<file path="src/rtl/sonic_pcs_pg_pkg.sv">
// Shared definitions for the PCS pattern-generator burst sequencer:
// controller states, pattern-mode encodings, symbol width and the PRBS7 step.
package sonic_pcs_pg_pkg;

    localparam int         SYM_W             = 2;
    localparam logic [6:0] PRBS_SEED_DEFAULT = 7'h7F;

    localparam logic [1:0] PG_FIXED = 2'b00;
    localparam logic [1:0] PG_PRBS7 = 2'b01;
    localparam logic [1:0] PG_CNT   = 2'b10;
    localparam logic [1:0] PG_ALT   = 2'b11;

    typedef enum logic [1:0] {
        ST_IDLE  = 2'd0,
        ST_BURST = 2'd1,
        ST_GAP   = 2'd2,
        ST_DONE  = 2'd3
    } pg_state_e;

    // Two shifts of the x^7+x^6+1 LFSR: one 2-bit symbol worth of sequence.
    function automatic logic [6:0] prbs7_step2(input logic [6:0] l);
        logic [6:0] t;
        t = {l[5:0], l[6] ^ l[5]};
        return {t[5:0], t[6] ^ t[5]};
    endfunction

endpackage

</file>
<file path="src/rtl/sonic_pcs_pg_symbol_gen.sv">
// Mode-selected symbol source. All sources step together on advance; the
// output mux picks the one for the run's registered mode.
module sonic_pcs_pg_symbol_gen
    import sonic_pcs_pg_pkg::*;
#(
    parameter logic [6:0] PRBS_SEED = PRBS_SEED_DEFAULT
) (
    input  logic             clk,
    input  logic             reset_n,
    input  logic             reload,
    input  logic             advance,
    input  logic [1:0]       mode,
    input  logic [SYM_W-1:0] pattern,
    output logic [SYM_W-1:0] symbol
);

    logic [6:0]       lfsr_q;
    logic [SYM_W-1:0] cnt_q;
    logic [SYM_W-1:0] alt_q;

    // Source state: reload (run start) wins over advance (accepted beat).
    always_ff @(posedge clk or negedge reset_n) begin
        if (!reset_n) begin
            lfsr_q <= PRBS_SEED;
            cnt_q  <= '0;
            alt_q  <= 2'b01;
        end else if (reload) begin
            lfsr_q <= PRBS_SEED;
            cnt_q  <= '0;
            alt_q  <= 2'b01;
        end else if (advance) begin
            lfsr_q <= prbs7_step2(lfsr_q);
            cnt_q  <= cnt_q + 2'd1;
            alt_q  <= ~alt_q;
        end
    end

    // Output symbol selection by mode.
    always_comb begin
        symbol = pattern;
        case (mode)
            PG_FIXED: symbol = pattern;
            PG_PRBS7: symbol = {lfsr_q[6], lfsr_q[5]};
            PG_CNT:   symbol = cnt_q;
            PG_ALT:   symbol = alt_q;
            default:  symbol = pattern;
        endcase
    end

endmodule

</file>
<file path="src/rtl/sonic_pcs_pg_burst_ctrl.sv">
// Burst/gap sequencer for the pattern-generator stream. Config is captured on
// an accepted start so mid-run CSR writes cannot disturb the run in progress.
module sonic_pcs_pg_burst_ctrl
    import sonic_pcs_pg_pkg::*;
#(
    parameter int         LEN_W     = 16,
    parameter int         NB_W      = 16,
    parameter int         STALL_W   = 32,
    parameter logic [6:0] PRBS_SEED = PRBS_SEED_DEFAULT
) (
    input  logic               clk,
    input  logic               reset_n,
    input  logic               start,
    input  logic               abort,
    input  logic [1:0]         cfg_mode,
    input  logic [SYM_W-1:0]   cfg_pattern,
    input  logic [LEN_W-1:0]   cfg_burst_len,
    input  logic [LEN_W-1:0]   cfg_gap_len,
    input  logic [NB_W-1:0]    cfg_num_bursts,
    output logic [SYM_W-1:0]   out_data,
    output logic               out_valid,
    input  logic               out_ready,
    output logic               busy,
    output logic               done,
    output logic [NB_W-1:0]    burst_idx,
    output logic [STALL_W-1:0] stall_count
);

    pg_state_e          state_q, state_d;
    logic [1:0]         mode_q;
    logic [SYM_W-1:0]   pattern_q;
    logic [LEN_W-1:0]   len_q, gap_len_q;
    logic [NB_W-1:0]    num_q;
    logic [LEN_W-1:0]   beat_q, beat_d;
    logic [LEN_W-1:0]   gap_cnt_q, gap_cnt_d;
    logic [NB_W-1:0]    burst_idx_q, burst_idx_d;
    logic [STALL_W-1:0] stall_q, stall_d;
    logic               start_acc, accept, last_beat, final_burst;
    logic [SYM_W-1:0]   symbol;

    assign start_acc   = (state_q == ST_IDLE) && start && !abort;
    assign out_valid   = (state_q == ST_BURST);
    assign accept      = out_valid && out_ready;
    assign last_beat   = (beat_q == len_q - LEN_W'(1));
    assign final_burst = (num_q != '0) && (burst_idx_q == num_q - NB_W'(1));

    assign out_data    = out_valid ? symbol : '0;
    assign busy        = (state_q == ST_BURST) || (state_q == ST_GAP);
    assign done        = (state_q == ST_DONE);
    assign burst_idx   = burst_idx_q;
    assign stall_count = stall_q;

    // Capture the run configuration; a zero burst length is stored as one.
    always_ff @(posedge clk or negedge reset_n) begin
        if (!reset_n) begin
            mode_q    <= PG_FIXED;
            pattern_q <= '0;
            len_q     <= LEN_W'(1);
            gap_len_q <= '0;
            num_q     <= '0;
        end else if (start_acc) begin
            mode_q    <= cfg_mode;
            pattern_q <= cfg_pattern;
            len_q     <= (cfg_burst_len == '0) ? LEN_W'(1) : cfg_burst_len;
            gap_len_q <= cfg_gap_len;
            num_q     <= cfg_num_bursts;
        end
    end

    // Controller state and counters.
    always_ff @(posedge clk or negedge reset_n) begin
        if (!reset_n) begin
            state_q     <= ST_IDLE;
            beat_q      <= '0;
            gap_cnt_q   <= '0;
            burst_idx_q <= '0;
            stall_q     <= '0;
        end else begin
            state_q     <= state_d;
            beat_q      <= beat_d;
            gap_cnt_q   <= gap_cnt_d;
            burst_idx_q <= burst_idx_d;
            stall_q     <= stall_d;
        end
    end

    // Next-state logic; abort overrides every transition.
    always_comb begin
        state_d     = state_q;
        beat_d      = beat_q;
        gap_cnt_d   = gap_cnt_q;
        burst_idx_d = burst_idx_q;
        if (abort) begin
            state_d = ST_IDLE;
        end else begin
            case (state_q)
                ST_IDLE: begin
                    if (start) begin
                        state_d     = ST_BURST;
                        beat_d      = '0;
                        burst_idx_d = '0;
                    end
                end
                ST_BURST: begin
                    if (accept) begin
                        beat_d = beat_q + LEN_W'(1);
                        if (last_beat) begin
                            beat_d = '0;
                            if (final_burst) begin
                                state_d = ST_DONE;
                            end else if (gap_len_q != '0) begin
                                state_d   = ST_GAP;
                                gap_cnt_d = gap_len_q - LEN_W'(1);
                            end else begin
                                burst_idx_d = burst_idx_q + NB_W'(1);
                            end
                        end
                    end
                end
                ST_GAP: begin
                    if (gap_cnt_q == '0) begin
                        state_d     = ST_BURST;
                        burst_idx_d = burst_idx_q + NB_W'(1);
                    end else begin
                        gap_cnt_d = gap_cnt_q - LEN_W'(1);
                    end
                end
                ST_DONE: state_d = ST_IDLE;
                default: state_d = ST_IDLE;
            endcase
        end
    end

    // Saturating backpressure counter, cleared by an accepted start.
    always_comb begin
        stall_d = stall_q;
        if (start_acc) begin
            stall_d = '0;
        end else if (out_valid && !out_ready && (stall_q != {STALL_W{1'b1}})) begin
            stall_d = stall_q + STALL_W'(1);
        end
    end

    sonic_pcs_pg_symbol_gen #(
        .PRBS_SEED (PRBS_SEED)
    ) u_symbol_gen (
        .clk     (clk),
        .reset_n (reset_n),
        .reload  (start_acc),
        .advance (accept),
        .mode    (mode_q),
        .pattern (pattern_q),
        .symbol  (symbol)
    );

endmodule

</file>
<file path="config.mk">
export PLATFORM = asap7
export DESIGN_NAME = sonic_pcs_pg_burst_ctrl
export DESIGN_NICKNAME = d
export VERILOG_FILES = /design/src/rtl/sonic_pcs_pg_pkg.sv /design/src/rtl/sonic_pcs_pg_symbol_gen.sv /design/src/rtl/sonic_pcs_pg_burst_ctrl.sv
export SDC_FILE = /design/constraint.sdc
export NUM_CORES = 1
export LEC_CHECK = 0
export BUFFER_PORTS_ARGS = -buffer_cell BUFx4_ASAP7_75t_R
export CORE_MARGIN = 2
export CORE_UTILIZATION = 38
export CORNER = TC
export CTS_BUF_LIST = BUFx8_ASAP7_75t_R
export CTS_CLUSTER_DIAMETER = 20
export DETAILED_ROUTE_END_ITERATION = 7
export HOLD_SLACK_MARGIN = 10.0
export PLACE_DENSITY = 0.57
export SYNTH_ARGS = -nofsm -noshare
export SYNTH_HDL_FRONTEND = slang
export SYNTH_SLANG_ARGS = --single-unit
</file>
<file path="constraint.sdc">
# times in ps, capacitances in fF
create_clock -name clk -period 612 [get_ports clk]
set_input_delay 122.4 -clock clk [delete_from_list [all_inputs] [get_ports clk]]
set_output_delay 122.4 -clock clk [all_outputs]
set_load 2 [all_outputs]
</file>
==> metrics, run 1 <==
status completed; Rel. slew slack 18.7%; latest clock arrival within the worst-skew pair 67 ps; Setup crit start kind flip-flop; Hold Path Cell Cnt 1; top cell type's share of synthesized area 42.6%; CTS tree built; all-layer global routing usage 6.97%; FF+latch count, synth 145; Min-Delay Path Class flip-flop to flip-flop; Reg-to-Reg End gap_cnt_q[9]; Final HPWL DP 2.19 mm; Syn Inst Count 908; Worst-path clk slew 21 ps; post-CTS resize count 0; final WL 2.90 mm; kind of critical path flip-flop to primary output; Reg-to-Reg Start num_q[1]; Avg Cell Area, Syn 0.142 sq um; delay-heaviest family, CP buffers and inverters; leading area contributor after synthesis DFFASRHQNx1; First-pass DRT Iterations 3; core area 332 sq um; hold-fix buffers at CTS 0; Worst Clk Skew 5.73 ps; die area 503 sq um; R2R Setup Slk 96 ps; PD cells 9020 mW/mm^2; Max clock buf depth 2; hold endpoint u_symbol_gen.lfsr_q[3]; Initial Util 38.8%; Slew @ Worst Pin 260 ps; Cell Chain, Critical Path BUFx3, INVx1, NAND2x1, BUFx3, NAND2x1, BUFx4; Final min period 544 ps; hold_sp u_symbol_gen.lfsr_q[1]; port bufs 109; Final Hold Viols 0; vias 9232; post-route clock period utilization 89.0%; Post-Syn Area 129 sq um; global route overflow 0; vias in the first global route 8449; share of layout cells above drive strength 1 30.1%; CP arrival 422 ps; ant diodes 0; Setup Viol. Count Final 0; slowest stage delay, CP 77 ps; Reg2Reg Depth 9; Multi-input gate area 67.3 sq um; DR vias/cell 7.11; drt wl/cell 2.23 microns; CTS Root Cell BUFx8; VDD IR-drop max 0.00217 V; Final ANT Viol Nets 0; Slowest-stage cell, CP INVx1; Synth cell types 41; Layout area overhead 19.5%; initial detailed-routing violation count 230; maximum number of pins on one net before global-route repair 70; # H-tree levels 4; total clock sinks 145; first-pass GRT wire length 4.54 mm; Post-layout nets 1209; FMAX 1840 MHz; register area share after synthesis 42.6%; Die Span Y 22.4 microns; fin. max-slew vios 0; CP max FO 20; storage element area 55.0 sq um; RSZ-0062 raised after global routing no; Post-CTS Setup Inserts 0; Core Util, Final 46.4%; Max-Cap Viols 0; largest cells by area after synthesis DFFASRHQNx1, AO21x1, XNOR2x2; GP Congestion 0.543; Setup TNS 0 ps; Buf/Inv on CP 4; Lkg Pwr 112 nW; critical path capture point type primary output; critical path required time 490 ps; row count 67; DR DRC count 0; Top Ports 110; dominant synthesized flop cell DFFASRHQNx1; CTS buffer count 17; Async SR Flop Fraction 100%; die width 22.4 microns; commonest cells after routing, fill and taps aside DFFASRHQNx1, TIEHIx1, BUFx4; YS warnings 1; Filler Cell Count 1808
how the worst max path moves through the flow:
stage | from | to | slack, ps | cells past startpoint
after floorplan | out_ready | beat_q[15] | 140 | 9
after global placement | abort | beat_q[15] | 95 | 10
after detailed placement | abort | beat_q[15] | 94 | 10
after CTS | state_q[1] | busy | 75 | 6
after global routing | state_q[1] | busy | 55 | 6
final | state_q[1] | busy | 68 | 6
where the power goes:
part / leakage, nW / internal, mW / switching [mW]
sequential: 23.3 / 0.353 / 0.130
combinational: 82.4 / 0.353 / 0.310
clock: 6.27 / 0.112 / 0.132
total: 112 / 0.818 / 0.572
worst register-to-register path: stages, from the launching register on:
cell	delay, ps
DFFASRHQNx1	78
AND4x1	72
AND3x1	41
XNOR2x2	36
OR4x1	37
OR5x1	61
AO31x2	42
NAND2x2	64
OA21x2	44
AO221x2	21
Yosys cell counts, types with 3 or more instances:
library cell  count
AO21x1           87
OR4x1            22
BUFx3             4
NOR3x1            3
DFFASRHQNx1     145
OA211x2          23
OA21x2           35
NAND2x1          50
NAND3x1           5
BUFx2            32
AO221x2           5
XNOR2x2          45
AO32x1            4
OR3x1            42
AND3x1           65
OR2x2            22
XOR2x2           14
AND4x1           19
OR5x1             8
OA31x2            5
OAI21x1          29
AOI211x1          4
AND2x2           40
AND5x1           13
AOI21x1          10
NOR2x1           68
INVx1            84
AOI22x1           7
sequential cells by signal, summed over array words and instances (netlist names):
| register | count |
|---|---|
| beat_q | 16 |
| burst_idx | 16 |
| gap_cnt_q | 16 |
| gap_len_q | 16 |
| len_q | 16 |
| mode_q | 2 |
| num_q | 16 |
| pattern_q | 2 |
| stall_count | 32 |
| state_q | 2 |
| u_symbol_gen.alt_q | 2 |
| u_symbol_gen.cnt_q | 2 |
| u_symbol_gen.lfsr_q | 7 |
final cells by class:
cell class                      instances  share of cell area, %
Sequential cell                       145                   35.7
Tie cell                              145                   4.12
Timing Repair Buffer                  119                   7.82
Inverter                               84                   2.38
Multi-Input combinational cell        640                   43.7
Tap cell                              134                   2.54
Clock buffer                           17                   1.93
Clock inverter                         15                   1.88
per-stage QoR:
stage,worst slack (ps),cells,power [mW],area [sq um],hold WS [ps]
after detailed placement,93.8,1267,1.15,148,58.8
after global placement,95.0,1267,1.15,148,58.7
after CTS,74.7,1299,1.39,154,54.7
after floorplan,140,1052,1.05,135,57.4
after global routing,54.7,1299,1.44,154,55.5
final,67.6,1299,1.39,154,53.8
metal layers:
layer	share of wire, %	up-vias	wire [microns]	global-route usage (%)
M5	3.5	0	102	1.93
M6	0	0	0	0
M3	48	402	1400	13.6
M7	0	-	0	0
M1	-	3503	-	-
M4	7.2	92	208	2.47
M2	41	5235	1190	16.1
kinds of logic (layout without fill, tap and decap cells):
kind of cell	after synthesis	after routing	synth area share (%)
and+or+nand+nor	365	365	26.4
AOI/OAI and AO/OA	215	215	18.3
DFF	145	145	42.6
buffers and inverters	122	235	5.16
xor gates and xnor gates	60	60	7.47
other	1	145	0.0339
No activity file was read; power rests on OpenSTA's default activity.
==> inputs of run 2 (changes only) <==
- HOLD_SLACK_MARGIN: 10.0 -> 3.0
- PLACE_DENSITY: 0.57 -> 0.6
==> metrics, run 2 (synthesis results as in run 1) <==
Buf/Inv on CP 4 (unchanged); Final min period 553 ps (+8.43 ps); DR vias/cell 7.08 (-0.40%); CTS tree built; total clock sinks 145 (unchanged); Reg2Reg Depth 10 (+1); Max-Cap Viols 0 (unchanged); Final ANT Viol Nets 0 (unchanged); Min-Delay Path Class flip-flop to flip-flop; initial detailed-routing violation count 216 (-6.1%); latest clock arrival within the worst-skew pair 66 ps (about the same); commonest cells after routing, fill and taps aside DFFASRHQNx1, TIEHIx1, BUFx4; maximum number of pins on one net before global-route repair 70 (unchanged); Slew @ Worst Pin 245 ps (-15.5 ps); Top Ports 110 (unchanged); post-route clock period utilization 90.3% (+1.4 points); CP max FO 20 (unchanged); First-pass DRT Iterations 4 (+1); port bufs 109 (unchanged); CTS Root Cell BUFx8; Post-layout nets 1209 (unchanged); first-pass GRT wire length 4.52 mm (-0.53%); Final Hold Viols 0 (unchanged); Layout area overhead 19.7%; Reg-to-Reg Start state_q[1]; Cell Chain, Critical Path BUFx3, INVx1, NAND2x1, BUFx3, NAND2x1, BUFx4; Final HPWL DP 2.16 mm (-1.1%); delay-heaviest family, CP buffers and inverters; VDD IR-drop max 0.00226 V (+3.8%); Setup TNS 0 ps (unchanged); post-CTS resize count 0 (unchanged); ant diodes 0 (unchanged); DR DRC count 0 (unchanged); share of layout cells above drive strength 1 30.1% (unchanged); vias in the first global route 8484 (+0.41%); GP Congestion 0.546 (+0.50%); hold endpoint u_symbol_gen.lfsr_q[3]; Post-CTS Setup Inserts 0 (unchanged); final WL 2.87 mm (-0.93%); fin. max-slew vios 0 (unchanged); status completed; Max clock buf depth 2 (unchanged); Reg-to-Reg End gap_cnt_q[10]; kind of critical path flip-flop to primary output; die area 503 sq um (unchanged); final non-filler cell total 1299 (unchanged); # H-tree levels 4 (unchanged); Rel. slew slack 23.5% (+4.8 points); critical path capture point type primary output; global route overflow 0 (unchanged); Worst-path clk slew 20 ps (about the same); CP arrival 430 ps (+8 ps); Worst Clk Skew 5.72 ps (-0.00795 ps); Initial Util 38.8% (unchanged); CTS buffer count 17 (unchanged); Post-Place Cells 1267 (unchanged); Filler Cell Count 1801 (-0.39%); die width 22.4 microns (unchanged); PD cells 9000 mW/mm^2 (-0.18%); core area 332 sq um (unchanged); R2R Setup Slk 92 ps (-4 ps); FMAX 1810 MHz (-1.5%); hold_sp u_symbol_gen.lfsr_q[1]; Slowest-stage cell, CP NAND2x1; all-layer global routing usage 6.91% (-0.066 points); critical path required time 490 ps (about the same); hold-fix buffers at CTS 0 (unchanged); slowest stage delay, CP 79 ps (+2 ps); Largest register FFs 32 (unchanged); Hold Path Cell Cnt 1 (unchanged); Lkg Pwr 112 nW (about the same); drt wl/cell 2.21 microns (-0.93%); RSZ-0062 raised after global routing no; Setup Viol. Count Final 0 (unchanged); Setup crit start kind flip-flop; Die Span Y 22.4 microns (unchanged); vias 9195 (-0.40%); row count 67 (unchanged)
## run 2: power by group
group	switching, mW	internal [mW]	total (mW)
registers	0.130	0.353	0.483
clock network	0.133	0.112	0.244
logic	0.309	0.354	0.662
## run 2: stage by stage
step | setup WS, ps | utilization (%) | hold WS [ps] | power, mW | instance area, sq um
after floorplan | 140 | - | 57.4 | 1.05 | 135
after global placement | 96.6 | 44.6 | 58.8 | 1.15 | 148
after detailed placement | 95.2 | 44.6 | 59.2 | 1.15 | 148
after CTS | 57.4 | 46.5 | 54.4 | 1.39 | 154
after global routing | 39.6 | 46.5 | 57.0 | 1.44 | 154
final | 59.2 | 46.5 | 53.5 | 1.39 | 154
## run 2: routing by layer
metal  global-route usage [%]  wire length [microns]
M3                       13.1                   1360
M2                       15.8                   1170
M6                          0                      0
M4                       2.53                    202
M5                       2.47                    137
M7                          0                      0
## run 2: cell type report
cell class / count / area (sq um) / area share [%]
tie cells: 145 / 6.34 / 4.11
clock buffers: 17 / 2.97 / 1.93
well taps: 134 / 3.91 / 2.53
clock inverters: 15 / 3.15 / 2.04
multi-input cells: 640 / 67.3 / 43.6
flip-flops and latches: 145 / 55.0 / 35.6
repair buffers: 119 / 12.1 / 7.81
inverters: 84 / 3.67 / 2.38
## run 2: worst max-delay path by stage
stage	start	endpoint	slack, ps	cells past startpoint
floorplan	out_ready	beat_q[15]	140	9
detailed placement	abort	beat_q[15]	95	10
finish	state_q[1]	busy	59	6
CTS	state_q[1]	busy	57	6
global placement	abort	beat_q[15]	97	10
global route	state_q[1]	busy	40	6
